`config.mk`:
```
export PLATFORM = asap7
export DESIGN_NAME = fetch_sequencer_flat
export DESIGN_NICKNAME = d
export VERILOG_FILES = /design/src/rtl/fetch_pkg.sv /design/src/rtl/fetch_sequencer_if.sv /design/src/rtl/fetch_buf.sv /design/src/rtl/fetch_sequencer.sv /design/src/flat_wrapper.sv
export SDC_FILE = /design/constraint.sdc
export NUM_CORES = 1
export LEC_CHECK = 0
export BUFFER_PORTS_ARGS = -buffer_cell BUFx2_ASAP7_75t_R
export CAP_MARGIN = 20
export CORE_UTILIZATION = 35
export CORNER = BC
export CTS_CLUSTER_DIAMETER = 50
export DETAILED_ROUTE_END_ITERATION = 16
export PLACE_DENSITY = 0.58
export SETUP_SLACK_MARGIN = 50.0
export SYNTH_ARGS = -nofsm -noshare
export SYNTH_HDL_FRONTEND = slang
export SYNTH_SLANG_ARGS = --single-unit
```
`constraint.sdc`:
```
# times in ps, capacitances in fF
create_clock -name clk -period 319 [get_ports clk]
set_input_delay 0 -clock clk [delete_from_list [all_inputs] [get_ports clk]]
set_output_delay 0 -clock clk [all_outputs]
set_load 1 [all_outputs]
```
`src/rtl/fetch_pkg.sv`:
```
// fetch_pkg: shared types and constants for the fetch sequencer slice.
//   CTRL_STALL / CTRL_FLUSH : IDU control codes (any other code means run)
//   fetch_state_e           : sequencer state (RUN, STALL, HALT)
//   fetch_entry_t           : instruction buffer entry {pc, instr}
package fetch_pkg;

  localparam int unsigned XLEN   = 32;
  localparam int unsigned CTRL_W = 6;

  localparam logic [CTRL_W-1:0] CTRL_STALL = 6'b001001;
  localparam logic [CTRL_W-1:0] CTRL_FLUSH = 6'b001000;

  typedef enum logic [1:0] {
    RUN   = 2'd0,
    STALL = 2'd1,
    HALT  = 2'd2
  } fetch_state_e;

  typedef struct packed {
    logic [XLEN-1:0] pc;
    logic [XLEN-1:0] instr;
  } fetch_entry_t;

endpackage

```
`src/rtl/fetch_sequencer_if.sv`:
```
// fetch_sequencer_if: IFU / IDU facing signals of the fetch sequencer.
//   master : the sequencer (drives pc and the instruction handshake)
//   slave  : the IFU/IDU environment (drives control, redirect, memory data, ready)
interface fetch_sequencer_if;

  logic [fetch_pkg::CTRL_W-1:0] control_signal;
  logic                         redirect_valid;
  logic [fetch_pkg::XLEN-1:0]   redirect_pc;
  logic [fetch_pkg::XLEN-1:0]   im_data;
  logic                         im_fetch_complete;
  logic [fetch_pkg::XLEN-1:0]   pc;
  logic                         instr_valid;
  logic                         instr_ready;
  logic [fetch_pkg::XLEN-1:0]   instr_out;
  logic [fetch_pkg::XLEN-1:0]   instr_pc;

  modport master (
    input  control_signal, redirect_valid, redirect_pc,
    input  im_data, im_fetch_complete, instr_ready,
    output pc, instr_valid, instr_out, instr_pc
  );

  modport slave (
    output control_signal, redirect_valid, redirect_pc,
    output im_data, im_fetch_complete, instr_ready,
    input  pc, instr_valid, instr_out, instr_pc
  );

endinterface

```
`src/rtl/fetch_buf.sv`:
```
// fetch_buf: 2-entry FIFO of fetch entries.
//   clk, rst      : clock, synchronous active-low reset
//   push/push_entry, pop : enqueue / dequeue requests (pop ignored when empty,
//                   push ignored when full unless a pop happens the same cycle)
//   clear         : empties the FIFO, dominates push and pop
//   head, full, empty : head entry and occupancy flags, all from registers
module fetch_buf
  import fetch_pkg::*;
(
  input  logic         clk,
  input  logic         rst,
  input  logic         push,
  input  fetch_entry_t push_entry,
  input  logic         pop,
  input  logic         clear,
  output fetch_entry_t head,
  output logic         full,
  output logic         empty
);

  localparam int unsigned DEPTH = 2;

  fetch_entry_t mem_q [DEPTH];
  fetch_entry_t mem_d [DEPTH];
  logic         wr_ptr_q, wr_ptr_d;
  logic         rd_ptr_q, rd_ptr_d;
  logic [1:0]   cnt_q, cnt_d;
  logic         do_push, do_pop;

  assign full  = (cnt_q == 2'(DEPTH));
  assign empty = (cnt_q == 2'd0);
  assign head  = mem_q[rd_ptr_q];

  // Next-state: pointer/count update, clear wins over everything
  always_comb begin
    mem_d    = mem_q;
    wr_ptr_d = wr_ptr_q;
    rd_ptr_d = rd_ptr_q;
    cnt_d    = cnt_q;
    do_pop   = pop && !empty;
    do_push  = push && (!full || do_pop);
    if (clear) begin
      wr_ptr_d = 1'b0;
      rd_ptr_d = 1'b0;
      cnt_d    = 2'd0;
    end else begin
      if (do_push) begin
        mem_d[wr_ptr_q] = push_entry;
        wr_ptr_d        = ~wr_ptr_q;
      end
      if (do_pop) begin
        rd_ptr_d = ~rd_ptr_q;
      end
      cnt_d = cnt_q + 2'(do_push) - 2'(do_pop);
    end
  end

  // State registers
  always_ff @(posedge clk) begin
    if (!rst) begin
      for (int i = 0; i < DEPTH; i++) begin
        mem_q[i] <= '0;
      end
      wr_ptr_q <= 1'b0;
      rd_ptr_q <= 1'b0;
      cnt_q    <= 2'd0;
    end else begin
      for (int i = 0; i < DEPTH; i++) begin
        mem_q[i] <= mem_d[i];
      end
      wr_ptr_q <= wr_ptr_d;
      rd_ptr_q <= rd_ptr_d;
      cnt_q    <= cnt_d;
    end
  end

endmodule

```
`src/rtl/fetch_sequencer.sv`:
```
// fetch_sequencer: owns the IFU program counter, buffers fetched words in a
// 2-entry FIFO towards the IDU and applies stall/flush codes and redirects.
//   clk, rst        : clock, synchronous active-low reset
//   bus (master)    : pc/im_data/im_fetch_complete to the IFU, control code,
//                     redirect and instr_valid/ready/out/pc handshake to the IDU
//   halted          : sequencer is in HALT
//   perf_fetched, perf_stalls : saturating counters, built only when
//                     FETCH_PERF_EN is defined, otherwise tied to 0
module fetch_sequencer
  import fetch_pkg::*;
#(
  parameter int unsigned IMEM_DEPTH = 1024,
  parameter int unsigned RESET_PC   = 0
) (
  input  logic                  clk,
  input  logic                  rst,
  fetch_sequencer_if.master     bus,
  output logic                  halted,
  output logic [XLEN-1:0]       perf_fetched,
  output logic [XLEN-1:0]       perf_stalls
);

  localparam logic [XLEN-1:0] LAST_PC     = XLEN'(IMEM_DEPTH - 1);
  localparam logic [XLEN-1:0] DEPTH_PC    = XLEN'(IMEM_DEPTH);
  localparam logic [XLEN-1:0] RESET_PC_V  = XLEN'(RESET_PC);
  localparam fetch_state_e    RESET_STATE = (RESET_PC >= IMEM_DEPTH) ? HALT : RUN;

  fetch_state_e    state_q, state_d;
  logic [XLEN-1:0] pc_q, pc_d;
  logic            halted_q, halted_d;

  logic            buf_push, buf_pop, buf_clear;
  logic            buf_full, buf_empty;
  fetch_entry_t    buf_head;
  fetch_entry_t    buf_in;
  logic            deq;
  logic            is_stall, is_flush;

  assign deq      = !buf_empty && bus.instr_ready;
  assign is_stall = (bus.control_signal == CTRL_STALL);
  assign is_flush = (bus.control_signal == CTRL_FLUSH);
  assign buf_in   = '{pc: pc_q, instr: bus.im_data};

  fetch_buf u_buf (
    .clk        (clk),
    .rst        (rst),
    .push       (buf_push),
    .push_entry (buf_in),
    .pop        (buf_pop),
    .clear      (buf_clear),
    .head       (buf_head),
    .full       (buf_full),
    .empty      (buf_empty)
  );

  // Sequencing: redirect > flush > stall > fetch; HALT only drains the buffer
  always_comb begin
    state_d   = state_q;
    pc_d      = pc_q;
    buf_push  = 1'b0;
    buf_pop   = deq;
    buf_clear = 1'b0;
    if (bus.redirect_valid) begin
      buf_clear = 1'b1;
      buf_pop   = 1'b0;
      pc_d      = bus.redirect_pc;
      state_d   = (bus.redirect_pc < DEPTH_PC) ? RUN : HALT;
    end else if (state_q == HALT) begin
      state_d = HALT;
    end else if (is_flush) begin
      // Replay from the oldest unconsumed instruction
      buf_clear = 1'b1;
      buf_pop   = 1'b0;
      if (!buf_empty) begin
        pc_d = buf_head.pc;
      end
      state_d = RUN;
    end else if (is_stall) begin
      state_d = STALL;
    end else begin
      state_d = RUN;
      if (bus.im_fetch_complete && (!buf_full || deq)) begin
        buf_push = 1'b1;
        // Last word: hold pc and halt instead of wrapping
        if (pc_q == LAST_PC) begin
          state_d = HALT;
        end else begin
          pc_d = pc_q + XLEN'(1);
        end
      end
    end
    halted_d = (state_d == HALT);
  end

  // State registers
  always_ff @(posedge clk) begin
    if (!rst) begin
      state_q  <= RESET_STATE;
      pc_q     <= RESET_PC_V;
      halted_q <= 1'b0;
    end else begin
      state_q  <= state_d;
      pc_q     <= pc_d;
      halted_q <= halted_d;
    end
  end

  assign bus.pc          = pc_q;
  assign bus.instr_valid = !buf_empty;
  assign bus.instr_out   = buf_head.instr;
  assign bus.instr_pc    = buf_head.pc;
  assign halted          = halted_q;

`ifdef FETCH_PERF_EN
  logic [XLEN-1:0] perf_fetched_q, perf_fetched_d;
  logic [XLEN-1:0] perf_stalls_q, perf_stalls_d;

  // Saturating event counters
  always_comb begin
    perf_fetched_d = perf_fetched_q;
    perf_stalls_d  = perf_stalls_q;
    if (buf_push && (perf_fetched_q != '1)) begin
      perf_fetched_d = perf_fetched_q + XLEN'(1);
    end
    if ((state_q == STALL) && (perf_stalls_q != '1)) begin
      perf_stalls_d = perf_stalls_q + XLEN'(1);
    end
  end

  always_ff @(posedge clk) begin
    if (!rst) begin
      perf_fetched_q <= '0;
      perf_stalls_q  <= '0;
    end else begin
      perf_fetched_q <= perf_fetched_d;
      perf_stalls_q  <= perf_stalls_d;
    end
  end

  assign perf_fetched = perf_fetched_q;
  assign perf_stalls  = perf_stalls_q;
`else
  assign perf_fetched = '0;
  assign perf_stalls  = '0;
`endif

endmodule

```
`src/flat_wrapper.sv`:
```
// flat-port wrapper written by rule: the top's interface ports become plain ports
module fetch_sequencer_flat import fetch_pkg::*;
#(
  parameter int unsigned IMEM_DEPTH = 1024,
  parameter int unsigned RESET_PC   = 0
)
  (clk, rst, halted, perf_fetched, perf_stalls, bus_control_signal, bus_redirect_valid, bus_redirect_pc, bus_im_data, bus_im_fetch_complete, bus_instr_ready, bus_pc, bus_instr_valid, bus_instr_out, bus_instr_pc);
  fetch_sequencer_if bus_i ();
  input  logic clk;
  input  logic rst;
  output logic halted;
  output logic [XLEN-1:0] perf_fetched;
  output logic [XLEN-1:0] perf_stalls;
  input wire logic [$bits(bus_i.control_signal)-1:0] bus_control_signal;
  input wire logic [$bits(bus_i.redirect_valid)-1:0] bus_redirect_valid;
  input wire logic [$bits(bus_i.redirect_pc)-1:0] bus_redirect_pc;
  input wire logic [$bits(bus_i.im_data)-1:0] bus_im_data;
  input wire logic [$bits(bus_i.im_fetch_complete)-1:0] bus_im_fetch_complete;
  input wire logic [$bits(bus_i.instr_ready)-1:0] bus_instr_ready;
  output wire logic [$bits(bus_i.pc)-1:0] bus_pc;
  output wire logic [$bits(bus_i.instr_valid)-1:0] bus_instr_valid;
  output wire logic [$bits(bus_i.instr_out)-1:0] bus_instr_out;
  output wire logic [$bits(bus_i.instr_pc)-1:0] bus_instr_pc;
  assign bus_i.control_signal = bus_control_signal;
  assign bus_i.redirect_valid = bus_redirect_valid;
  assign bus_i.redirect_pc = bus_redirect_pc;
  assign bus_i.im_data = bus_im_data;
  assign bus_i.im_fetch_complete = bus_im_fetch_complete;
  assign bus_i.instr_ready = bus_instr_ready;
  assign bus_pc = bus_i.pc;
  assign bus_instr_valid = bus_i.instr_valid;
  assign bus_instr_out = bus_i.instr_out;
  assign bus_instr_pc = bus_i.instr_pc;
  fetch_sequencer #(.IMEM_DEPTH(IMEM_DEPTH), .RESET_PC(RESET_PC)) u_core (.clk(clk), .rst(rst), .bus(bus_i), .halted(halted), .perf_fetched(perf_fetched), .perf_stalls(perf_stalls));
endmodule
```
# Word-level counts from Yosys, hierarchy flattened
# Index checks and enable logic that the tools add are counted.
dict set report totals {
  register_bits 167
  inputBits 75
  mem_bits_ro 0
  latchBits 0
  output_inout_bits 162
  n_memories 0
  ram_bits 0
}
dict set report classes {
  reduce_logical 14
  n_shift 0
  bitwise_logic 6
  order_cmp 4
  multipliers 0
  div 0
  add_sub_neg 3
  n_eq_ne 10
  mux 31
}
# operator n
set ops {}
lappend ops {{2-to-1 mux 64 bit} 4}
lappend ops {{2-to-1 mux 32 bit} 7}
lappend ops {{bitwise mux 128 bit} 1}
lappend ops {{demux 64 bit (select 1 bit)} 1}
lappend ops {{adder 32 x 1 -> 32 bit (second input constant)} 1}
lappend ops {{equality test 32 x 10 -> 1 bit (second input constant)} 1}
lappend ops {{< comparator 32 x 11 -> 1 bit (second input constant)} 1}
lappend ops {{2-to-1 mux 2 bit} 7}
lappend ops {{equality test 6 x 4 -> 1 bit (second input constant)} 2}
lappend ops {{2-to-1 mux 1 bit} 11}
lappend ops {{equality test 2 bit (second input constant)} 3}
lappend ops {{inequality test 3 bit (second input constant)} 2}
lappend ops {{logical AND 1 bit} 5}
lappend ops {{AND reduction 5 bit} 1}
lappend ops {{>= comparator 2 bit (second input constant)} 2}
lappend ops {{inverter 1 bit} 4}
lappend ops {{inverter 1 -> 2 bit} 2}
lappend ops {{inequality test 3 x 2 -> 1 bit (second input constant)} 1}
lappend ops {{nonzero test 3 bit} 1}
lappend ops {{adder 2 x 1 -> 2 bit} 1}
lappend ops {{logical NOT 1 bit} 2}
lappend ops {{logical NOT 2 bit} 1}
lappend ops {{logical OR 1 bit} 2}
lappend ops {{< comparator 2 x 1 -> 1 bit (second input constant)} 1}
lappend ops {{4 further kinds} 4}

# Longest topological paths before layout
# Gate-level depths: netlist of the first run.
dict set report depth {
  ltp_word 13
  mapped_depth 9
}

# Hierarchy
# Synthesis of the first run repeated with hierarchy kept, for this count alone.
dict set report hier_totals {
  cells_unflattened 1209
  area_unflattened_um2 141.513
}
# module cells_each instances area_per_inst_um2
set by_module_without_submodules {}
lappend by_module_without_submodules {fetch_buf 743 1 91.198}
lappend by_module_without_submodules {fetch_sequencer 466 1 50.316}

# Worst setup path before layout of the first run
# OpenSTA, ideal clock, no wires.
dict set report synth_timing {
  kind {reg2reg}
  from {register u_core.pc_q[3], in the netlist u_core.bus.pc[3]}
  to {register u_core.pc_q[31], in the netlist u_core.bus.pc[31]}
  synth_period_minus_slack_ps 257.6
  arrival_time_ps 242.4
  path_stages_with_launch 9
  n_path_buf 2
  setup_slack_ps 61.4
  cell_sequence {DFFHQNx1 > OR5x1 > BUFx6f > OR4x1 > OR4x1 > AOI221x1 > BUFx6f > OR5x1 > OA211x2}
}
dict set report synth_via {
  elab_chain_cells 7
  elab_cells_between_ends 10
  classes_between {1 x add/sub; 2 x eq/ne; 6 x mux; 1 x reduce/logical}
}
# element line_no
set synth_rtl {}
lappend synth_rtl {{start: declaration} fetch_sequencer.sv:29} ;# logic [XLEN-1:0] pc_q, pc_d;
lappend synth_rtl {{start signal: assignment} fetch_sequencer.sv:103} ;# pc_q <= pc_d;
lappend synth_rtl {{adder 32 x 1 -> 32 bit} fetch_sequencer.sv:88} ;# pc_d = pc_q + XLEN'(1);
lappend synth_rtl {{2-to-1 mux 32 bit} fetch_sequencer.sv:85} ;# if (pc_q == LAST_PC) begin
lappend synth_rtl {{2-to-1 mux 32 bit} fetch_sequencer.sv:82} ;# if (bus.im_fetch_complete && (!buf_full || deq)) begin
lappend synth_rtl {{2-to-1 mux 32 bit} fetch_sequencer.sv:78} ;# end else if (is_stall) begin
lappend synth_rtl {{2-to-1 mux 32 bit} fetch_sequencer.sv:70} ;# end else if (is_flush) begin
lappend synth_rtl {{2-to-1 mux 32 bit} fetch_sequencer.sv:68} ;# end else if (state_q == HALT) begin
lappend synth_rtl {{2-to-1 mux 32 bit} fetch_sequencer.sv:63} ;# if (bus.redirect_valid) begin
# Parallel ways exist; a longest one is shown, timed or not. The select of a mux whose other input is x is not followed.
# A chain may end at the register's enable or synchronous reset.

# Final worst setup path of the first run
# Ends and elaborated chain as after synthesis.

==> results of run 1 <==
per-layer routing:
layer,track usage,share of wire
M4,0.02839,0.087
M3,0.1834,0.48
M2,0.2053,0.40
M7,0,0
M6,0,0
M5,0.02357,0.036
metrics by stage:
step | instance area, µm² | util | hold slack [ps]
2_1_floorplan | 135.7 | - | -0.4541
3_3_place_gp | 143.8 | 0.3858 | 14.67
3_5_place_dp | 143.8 | 0.3858 | 14.67
4_1_cts | 170.4 | 0.4573 | 0.1405
5_1_grt | 171.4 | 0.4600 | 0.04444
6_report | 171.4 | 0.4600 | 3.305
worst min-delay path: stages:
cell,delay [ps]
BUFx2,10
BUFx2,12
BUFx2,12
BUFx2,12
BUFx2,13
OA211x2,21
state kept, by name, indices dropped and copies added (netlist names):
signal,cells
u_core.u_buf.mem_q,128
u_core.bus.pc,32
u_core.state_q,2
u_core.u_buf.cnt_q,2
u_core.u_buf.rd_ptr_q,1
u_core.u_buf.wr_ptr_q,1
report_power, final:
part	switching (mW)	internal, mW
combinational	0.171	0.223
sequential	0.0409	0.834
clock	0.361	0.509
logic make-up (layout without fill, tap and decap cells):
logic type | count (synthesis) | after routing | synth area share
AO/OA/AOI/OAI | 308 | 308 | 0.2615
XOR/XNOR | 7 | 7 | 0.008446
flip-flops | 166 | 166 | 0.3642
buffers and inverters | 255 | 609 | 0.1200
other | 1 | 64 | 0.0003291
AND/OR/NAND/NOR | 359 | 359 | 0.2456
path summary, 6_finish.rpt:
kind	start	to	slack, ps
worst max-delay path	u_core.bus.pc[3]$_SDFFE_PN0P_	u_core.bus.pc[31]$_SDFFE_PN0P_	59
worst min-delay path	bus_im_data[25]	u_core.u_buf.mem_q[25]$_SDFFE_PN0P_	3
worst max register to register	u_core.bus.pc[3]$_SDFFE_PN0P_	u_core.bus.pc[31]$_SDFFE_PN0P_	59
worst min register to register	u_core.u_buf.wr_ptr_q$_SDFFE_PP0P_	u_core.u_buf.wr_ptr_q$_SDFFE_PP0P_	49
synthesized netlist by cell type:
master    instances
AO221x1           9
AND2x2           26
XNOR2x2           7
OA21x2          102
OAI21x1           9
NAND3x1           1
NOR3x1            4
AOI221x1          2
INVx1           107
AND4x1            8
BUFx4f            1
OA31x2            2
OR3x1            22
OR4x1            25
AOI21x1           4
TIELOx1           1
OR3x4             1
AOI211x1          4
BUFx6f            5
AND3x1           35
OR5x1            10
AO32x2            1
DFFHQNx1        166
NAND2x1         207
AO21x2            1
OA211x2         150
AND5x1            2
OR2x2             9
NOR2x1            9
OA221x2           1
BUFx2           137
BUFx3             5
AO21x1           23
area by class of cell:
cell class	instances	area, µm²
inverters	107	4.680
fillers	1895	201.2
clock buffers	22	5.351
flip-flops and latches	166	48.43
multi-input cells	674	68.73
tie cells	64	2.799
well taps	142	4.141
clock inverters	10	2.100
repair buffers	470	35.20
what timing repair did:
action                     in CTS  in global routing
gates resized for setup         2                  6
hold buffers                  261                  9
setup endpoints to repair      25                 33
setup buffers                   1                  2
hold endpoints to repair      102                  9
pin swaps                       0                  1
==> results.sh, run 1 <==
export IMPL_p_total_mw=2.139
export IMPL_power_density_nw_per_um2=12480
export IMPL_synth_area_um2=132.9
export IMPL_die_h_um=21.49
export IMPL_tightestPinTransition_ps=141.7
export IMPL_drt_pass1_iter_count=4
export IMPL_cts_tree="built"
export IMPL_cts_max_path_buffers=2
export IMPL_cp_start_kind="register"
export IMPL_grt_start_max_net_pins=67
export IMPL_vias_per_cell=6.942
export IMPL_portBuffers=172
export IMPL_wl_m4_um=307
export IMPL_slew_limit_headroom=0.5572
export IMPL_grt_pass1_wl_mm=5.387
export IMPL_critPathMaxStageDelay_ps=45
export IMPL_start_util=0.3567
export IMPL_setup_tns_final_ps=0
export IMPL_p_leak_nw=109.8
export IMPL_synth_cell_type_count=33
export IMPL_hold_violations=0
export IMPL_dp_cells=1350
export IMPL_grt_pass1_vias=10580
export IMPL_post_route_period_util=0.8145
export IMPL_synth_top_cell_by_area="DFFHQNx1"
export IMPL_place_detailed_hpwl_mm=2.363
export IMPL_globalplace_congestion=0.5601
export IMPL_setup_viol=0
export IMPL_dieArea_um2=461.7
export IMPL_clk_pin_slew_worst_paths_ps=16
export IMPL_cts_root_buf="BUFx4"
export IMPL_outcome="completed"
export IMPL_crit_fanout=9
export IMPL_wl_m2_mm=1.394
export IMPL_critPathCaptureType="register"
export IMPL_r2r_cells=7
export IMPL_htreeDepth=4
export IMPL_core_area_um2=372.7
export IMPL_cts_num_sinks=166
export IMPL_clock_latency_ps=65
export IMPL_synth_area_top_cells="DFFHQNx1 (36%), NAND2x1 (14%), OA211x2 (13%), OA21x2 (7.8%), BUFx2 (7.5%)"
export IMPL_final_antenna_net_count=0
export IMPL_avgSynthCellArea_um2=0.1213
export IMPL_yosys_warnings=1
export IMPL_final_common_cell="BUFx2"
export IMPL_layout_drive_gt1_share=0.5321
export IMPL_synth_top_cell_area_share=0.3642
export IMPL_grtUsageTotal=0.09050
export IMPL_crit_family="simple AND/OR/NAND/NOR gates"
export IMPL_drtIter0Drc=235
export IMPL_skew_ps=4.323
export IMPL_worstPathCellList="OR5x1, BUFx3, OR3x2, OR3x1, OA211x2, OR5x1, OA211x2"
export IMPL_m3_length_mm=1.695
export IMPL_slew_violations=0
export IMPL_critPathBufInv=1
export IMPL_crit_arrival_ps=321
export IMPL_die_w_um=21.49
export IMPL_ys_ff_latch=166
export IMPL_fmax_ghz=3.849
export IMPL_diodes=0
export IMPL_syn_to_final_growth_pct=28.97
export IMPL_mostFrequentLayoutCells="BUFx2 (442), NAND2x1 (207), DFFHQNx1 (165)"
export IMPL_synthCells=1096
export IMPL_yosysSeqAreaShare=0.3642
export IMPL_period_needed_ps=259.8
export IMPL_drcViolationCount=0
export IMPL_rows=71
export IMPL_setup_slack_ps=59.16
export IMPL_worstSetupPathType="reg -> reg"
export IMPL_min_path_type="in -> reg"
export IMPL_routed_wl_mm=3.523
export IMPL_cp_required_ps=381
export IMPL_wl_per_cell_um=2.129
export IMPL_holdPathStages=6
export IMPL_dpl_worst_slack_ps=48.85
export IMPL_io_pin_count=237
export IMPL_grt_ovfl_total=0
export IMPL_vdd_drop_max_uv=6392
export IMPL_worst_path_stages=7
export IMPL_num_vias=11490
export IMPL_maxCapViolCount=0
export IMPL_cts_buffers=17
export IMPL_final_cell_count_no_fill=1655
export IMPL_nets=1575
export IMPL_crit_slowest_cell="DFFHQNx1"
export IMPL_rsz0062_at_grt="false"
No activity file was read; power rests on OpenSTA's default activity.
==> run 2, diff against run 1 <==
clock period = 240 ps   (was 319 ps; I/O delays follow)
==> run 2 against run 1 <==
Clock-buffer cell count is 2 lower. Final cell count increased by 7.0%. Sequential cell count did not move. Utilization rose by 9.0 points. Die area unchanged. Total power increased by 38%. Combinational power is 74% higher. Via count rose by 5.2%. Worst hold slack better by 1.7 ps. Global-route usage rose by 1.5 points. Critical path type unchanged. Largest cell class unchanged.
==> results.sh, run 2 (synthesis results as in run 1) <==
export IMPL_outcome="completed"
export IMPL_critPathBufInv=1
export IMPL_internal_power_mw=2.120
export IMPL_cts_num_sinks=166
export IMPL_fmax_ghz=4.275
export IMPL_reg2reg_from="u_core.bus.pc[4]$_SDFFE_PN0P_"
export IMPL_top_register="u_core.u_buf.mem_q"
export IMPL_min_path_type="in -> reg"
export IMPL_cp_start_kind="register"
export IMPL_rrSetupSlack_ps=6
export IMPL_dieArea_um2=461.7
export IMPL_largest_reg_flops=128
export IMPL_vias_per_cell=6.824
export IMPL_nets=1691
export IMPL_rsz0062_at_grt="true"
export IMPL_cts_tree="built"
export IMPL_min_from="bus_redirect_pc[3]"
export IMPL_clock_power_share=0.368
export IMPL_cts_max_path_buffers=2
export IMPL_reg2reg_to="u_core.bus.pc[19]$_SDFFE_PN0P_"
export IMPL_io_pin_count=237
export IMPL_period_needed_ps=233.9
export IMPL_power_switching_mw=0.8219
export IMPL_final_cell_count_no_fill=1771
export IMPL_final_common_cell="BUFx2"
export IMPL_final_antenna_net_count=0
export IMPL_switching_share=0.2793
export IMPL_final_area_um2=205.0
export IMPL_worstPathCellList="OR5x1, OR4x1, OR4x1, AO221x1, BUFx6f, OA21x2, OA221x2"
export IMPL_die_w_um=21.49
export IMPL_cts_buffers=17
export IMPL_drt_pass1_iter_count=4
export IMPL_clk_pin_slew_worst_paths_ps=14
export IMPL_skew_ps=5.875
export IMPL_crit_family="simple AND/OR/NAND/NOR gates"
export IMPL_hold_end="u_core.bus.pc[3]$_SDFFE_PN0P_"
export IMPL_crit_fanout=15
export IMPL_worstSetupPathType="reg -> reg"
export IMPL_mostFrequentLayoutCells="BUFx2 (369), NAND2x2 (186), DFFHQNx1 (163)"
export IMPL_final_core_util=0.5500
export IMPL_maxCapViolCount=0
export IMPL_seqPwrFrac=0.399
export IMPL_critPathMaxStageDelay_ps=39
export IMPL_r2r_cells=7
export IMPL_portBuffers=172
export IMPL_tightestPinTransition_ps=94.88
export IMPL_p_leak_nw=163.9
export IMPL_slew_violations=0
export IMPL_hold_violations=0
export IMPL_holdPathStages=6
export IMPL_cp_required_ps=300
export IMPL_globalplace_congestion=0.5546
export IMPL_post_route_period_util=0.9747
export IMPL_grt_ovfl_total=0
export IMPL_num_vias=12090
export IMPL_clock_latency_ps=66
export IMPL_layout_drive_gt1_share=0.6808
export IMPL_setup_viol=0
export IMPL_cts_root_buf="BUFx4"
export IMPL_dp_cells=1404
export IMPL_combPwrFrac=0.234
export IMPL_die_h_um=21.49
export IMPL_core_area_um2=372.7
export IMPL_crit_slowest_cell="DFFHQNx1"
export IMPL_syn_to_final_growth_pct=54.18
export IMPL_drcViolationCount=0
export IMPL_rows=71
export IMPL_grt_pass1_wl_mm=6.147
export IMPL_slew_limit_headroom=0.7035
export IMPL_crit_top_cell="OR4x1"
export IMPL_wl_per_cell_um=2.312
export IMPL_critPathCaptureType="register"
export IMPL_start_util=0.3567
export IMPL_htreeDepth=4
export IMPL_routed_wl_mm=4.095
export IMPL_diodes=0
export IMPL_grt_start_max_net_pins=43
export IMPL_drtIter0Drc=181
export IMPL_power_density_nw_per_um2=14360
export IMPL_grtUsageTotal=0.1056
export IMPL_place_detailed_hpwl_mm=2.493
export IMPL_placed_cell_area_um2=156.4
export IMPL_crit_arrival_ps=294
export IMPL_setup_tns_final_ps=0
export IMPL_grt_pass1_vias=11450
export IMPL_vdd_drop_max_uv=5999
## run 2: timing repair
| action | CTS | global route |
|---|---|---|
| cloned | 27 | 4 |
| setup endpoints to repair | 221 | 212 |
| setup buffers | 22 | 21 |
| hold buffers | 261 | 0 |
| hold endpoints to repair | 113 | 0 |
| resized for setup | 192 | 106 |
| pin swaps | 73 | 45 |
## run 2: worst register-to-register path: stages, from the launching register on
cell and delay, ps:
DFFHQNx1 39, OR5x1 38, OR4x1 28, OR4x1 30
AO221x1 30, BUFx6f 20, OA21x2 21, OA221x2 26
## run 2: power by group through the flow
| stage | sequential [mW] | clock, mW | combinational (mW) |
|---|---|---|---|
| after floorplan | 1.20 | 0 | 0.372 |
| after global placement | 1.19 | 0 | 0.494 |
| after detailed placement | 1.20 | 0 | 0.495 |
| after CTS | 1.17 | 1.10 | 0.651 |
| after global routing | 1.18 | 1.12 | 0.716 |
| final | 1.17 | 1.08 | 0.687 |
## run 2: worst max path at each step
stage	start	end	slack [ps]	cells past startpoint
6_report	u_core.bus.pc[4]$_SDFFE_PN0P_	u_core.bus.pc[19]$_SDFFE_PN0P_	6	7
5_1_grt	u_core.bus.pc[4]$_SDFFE_PN0P_	u_core.bus.pc[19]$_SDFFE_PN0P_	0.2	7
4_1_cts	u_core.bus.pc[4]$_SDFFE_PN0P_	u_core.bus.pc[19]$_SDFFE_PN0P_	7	7
3_5_place_dp	u_core.bus.pc[4]$_SDFFE_PN0P_	u_core.bus.pc[19]$_SDFFE_PN0P_	5	7
3_3_place_gp	u_core.bus.pc[4]$_SDFFE_PN0P_	u_core.bus.pc[19]$_SDFFE_PN0P_	6	7
2_1_floorplan	u_core.bus.pc[3]$_SDFFE_PN0P_	u_core.bus.pc[31]$_SDFFE_PN0P_	-17	8
## run 2: final cells by class
cell class / instances / area, µm²
clock inverters: 12 / 1.677
repair buffers: 582 / 58.06
tie cells: 64 / 2.799
multi-input cells: 678 / 80.44
flip-flops and latches: 166 / 48.46
clock buffers: 20 / 4.680
inverters: 107 / 4.695
well taps: 142 / 4.141
fillers: 1780 / 167.7
## run 2: metrics by stage
stage | worst slack (ps) | power, mW | hold slack, ps
2_1_floorplan | -17.21 | 1.569 | -0.4541
3_3_place_gp | 6.092 | 1.689 | 12.97
5_1_grt | 0.1742 | 3.017 | 0.8619
3_5_place_dp | 5.081 | 1.690 | 13.03
6_report | 6.075 | 2.942 | 4.995
4_1_cts | 7.008 | 2.916 | 0.2417
## run 2: per-layer routing
| layer | up-vias | share of wire | wire, µm | global-route usage |
|---|---|---|---|---|
| M7 | - | 0 | 0 | 0 |
| M4 | 153 | 0.093 | 382 | 0.02941 |
| M2 | 6532 | 0.38 | 1551 | 0.2350 |
| M1 | 4677 | - | - | - |
| M5 | 0 | 0.036 | 147 | 0.02850 |
| M6 | 0 | 0 | 0 | 0 |
| M3 | 724 | 0.49 | 2013 | 0.2201 |
==> run 3, diff against run 2 <==
PLACE_DENSITY = 0.6   (was 0.58)
clock period = 200 ps   (was 240 ps; I/O delays follow)
==> run 3 against run 2 <==
The run now ends with setup timing unresolved. Setup slack got worse by 44 ps. Die area stayed put. Via count rose by 2.4%. Routed wire length rose by 2.3%. Clock power up 10%. Total power increased by 19%. Sequential cell count unchanged. Critical path depth grew 1. First-iteration DRC count increased by 15%. Sequential power increased by 21%. Worst hold slack is essentially flat.
==> results.sh, run 3 (synthesis results as in run 1) <==
export IMPL_min_from="bus_redirect_pc[21]"
export IMPL_nets=1735
export IMPL_use_m2=0.2360
export IMPL_core_area_um2=372.7
export IMPL_slew_limit_headroom=0.4674
export IMPL_drt_pass1_iter_count=3
export IMPL_slew_violations=0
export IMPL_clock_latency_ps=64
export IMPL_routed_wl_mm=4.188
export IMPL_cts_tree="built"
export IMPL_min_path_type="in -> reg"
export IMPL_diodes=0
export IMPL_p_leak_nw=168.6
export IMPL_cp_start_kind="register"
export IMPL_io_pin_count=237
export IMPL_cts_buffers=17
export IMPL_hold_slack_ps=4.987
export IMPL_outcome="finished, violations left"
export IMPL_vias_per_cell=6.820
export IMPL_worstSetupPathType="reg -> reg"
export IMPL_period_needed_ps=238.1
export IMPL_rrSetupSlack_ps=-38
export IMPL_setup_viol=162
export IMPL_die_h_um=21.49
export IMPL_grt_pass1_vias=11680
export IMPL_crit_arrival_ps=292
export IMPL_start_util=0.3567
export IMPL_grtUsageTotal=0.1087
export IMPL_setup_slack_ps=-38.11
export IMPL_dieArea_um2=461.7
export IMPL_vdd_drop_max_uv=6483
export IMPL_maxCapViolCount=0
export IMPL_violations="setup timing"
export IMPL_setup_tns_final_ps=-2205
export IMPL_num_vias=12370
export IMPL_portBuffers=172
export IMPL_num_fill_cells=1809
export IMPL_hold_end="u_core.bus.pc[21]$_SDFFE_PN0P_"
export IMPL_globalplace_congestion=0.5351
export IMPL_busiest_layer="M3"
export IMPL_mostFrequentLayoutCells="BUFx2 (317), BUFx3 (200), NAND2x2 (186)"
export IMPL_final_common_cell="BUFx2"
export IMPL_top_register="u_core.u_buf.mem_q"
export IMPL_rows=71
export IMPL_reg2reg_to="u_core.bus.pc[23]$_SDFFE_PN0P_"
export IMPL_final_antenna_net_count=0
export IMPL_dpl_worst_slack_ps=-37.07
export IMPL_place_detailed_hpwl_mm=2.481
export IMPL_fmax_ghz=4.200
export IMPL_crit_fanout=9
export IMPL_grt_ovfl_total=0
export IMPL_critPathCaptureType="register"
export IMPL_rsz0062_at_grt="true"
export IMPL_p_total_mw=3.491
export IMPL_largest_reg_flops=128
export IMPL_htreeDepth=4
export IMPL_multi_input_area_um2=80.86
export IMPL_wl_per_cell_um=2.309
export IMPL_reg2reg_from="u_core.bus.pc[4]$_SDFFE_PN0P_"
export IMPL_hold_violations=0
export IMPL_die_w_um=21.49
export IMPL_drcViolationCount=0
export IMPL_r2r_cells=8
export IMPL_power_density_nw_per_um2=16720
export IMPL_final_core_util=0.5603
export IMPL_tightestPinTransition_ps=170.4
export IMPL_cts_root_buf="BUFx4"
export IMPL_post_route_period_util=1.191
export IMPL_cts_num_sinks=166
export IMPL_clk_pin_slew_worst_paths_ps=13
export IMPL_layout_drive_gt1_share=0.7057
export IMPL_holdPathStages=6
export IMPL_grt_pass1_wl_mm=6.300
export IMPL_drtIter0Drc=208
export IMPL_m3_usage=0.2361
export IMPL_syn_to_final_growth_pct=57.09
export IMPL_grt_use_m4=0.02670
export IMPL_grt_start_max_net_pins=73
export IMPL_cp_required_ps=254
export IMPL_regArea_um2=48.46
export IMPL_cts_max_path_buffers=2
export IMPL_skew_ps=4.167
run 3: worst max path at each step:
stage	startpoint	end	slack (ps)	depth (start not counted)
2_1_floorplan	u_core.bus.pc[3]$_SDFFE_PN0P_	u_core.bus.pc[31]$_SDFFE_PN0P_	-57	8
3_3_place_gp	u_core.bus.pc[2]$_SDFFE_PN0P_	u_core.bus.pc[31]$_SDFFE_PN0P_	-36	7
3_5_place_dp	u_core.bus.pc[2]$_SDFFE_PN0P_	u_core.bus.pc[31]$_SDFFE_PN0P_	-37	7
4_1_cts	u_core.bus.pc[2]$_SDFFE_PN0P_	u_core.bus.pc[4]$_SDFFE_PN0P_	-34	7
5_1_grt	u_core.bus.pc[3]$_SDFFE_PN0P_	u_core.bus.pc[23]$_SDFFE_PN0P_	-42	8
6_report	u_core.bus.pc[4]$_SDFFE_PN0P_	u_core.bus.pc[23]$_SDFFE_PN0P_	-38	8
run 3: report_power, final:
part	internal, mW	switching [mW]
clock network	0.696	0.497
logic	0.539	0.352
registers	1.33	0.0751
total	2.57	0.925
run 3: through the flow:
| step | instance area, µm² | std cells |
|---|---|---|
| after global routing | 208.8 | 1814 |
| after global placement | 159.9 | 1444 |
| after detailed placement | 159.9 | 1444 |
| after floorplan | 145.1 | 1159 |
| final | 208.8 | 1814 |
| after CTS | 203.3 | 1784 |
run 3: cell type report:
| type | count | share of cell area |
|---|---|---|
| multi-input cells | 680 | 0.3872 |
| repair buffers | 624 | 0.2952 |
| flip-flops and latches | 166 | 0.2321 |
| inverters | 107 | 0.02660 |
| clock buffers | 26 | 0.02374 |
| well taps | 142 | 0.01983 |
| tie cells | 64 | 0.01341 |
| clock inverters | 5 | 0.001885 |
run 3: critical path, cell delays in order, from the launching register on:
cell,delay [ps]
DFFHQNx1,39
OR5x1,39
OR4x1,28
OR4x1,32
AO221x2,32
BUFx6f,18
BUFx3,15
AOI21x1,8
OA21x2,16
run 3: repair_timing:
action / in CTS / in global routing
endpoints found under the hold margin: 104 / 0
resized for setup: 280 / 109
setup buffers: 41 / 27
gates cloned: 36 / 3
hold buffers: 232 / 0
pin swaps: 108 / 41
setup endpoints to repair: 258 / 261
run 3: per-layer routing:
| metal | vias to the layer above | wire length [µm] |
|---|---|---|
| M7 | - | 0 |
| M6 | 0 | 0 |
| M5 | 0 | 132 |
| M4 | 149 | 372 |
| M3 | 743 | 2172 |
| M2 | 6713 | 1511 |
| M1 | 4766 | - |
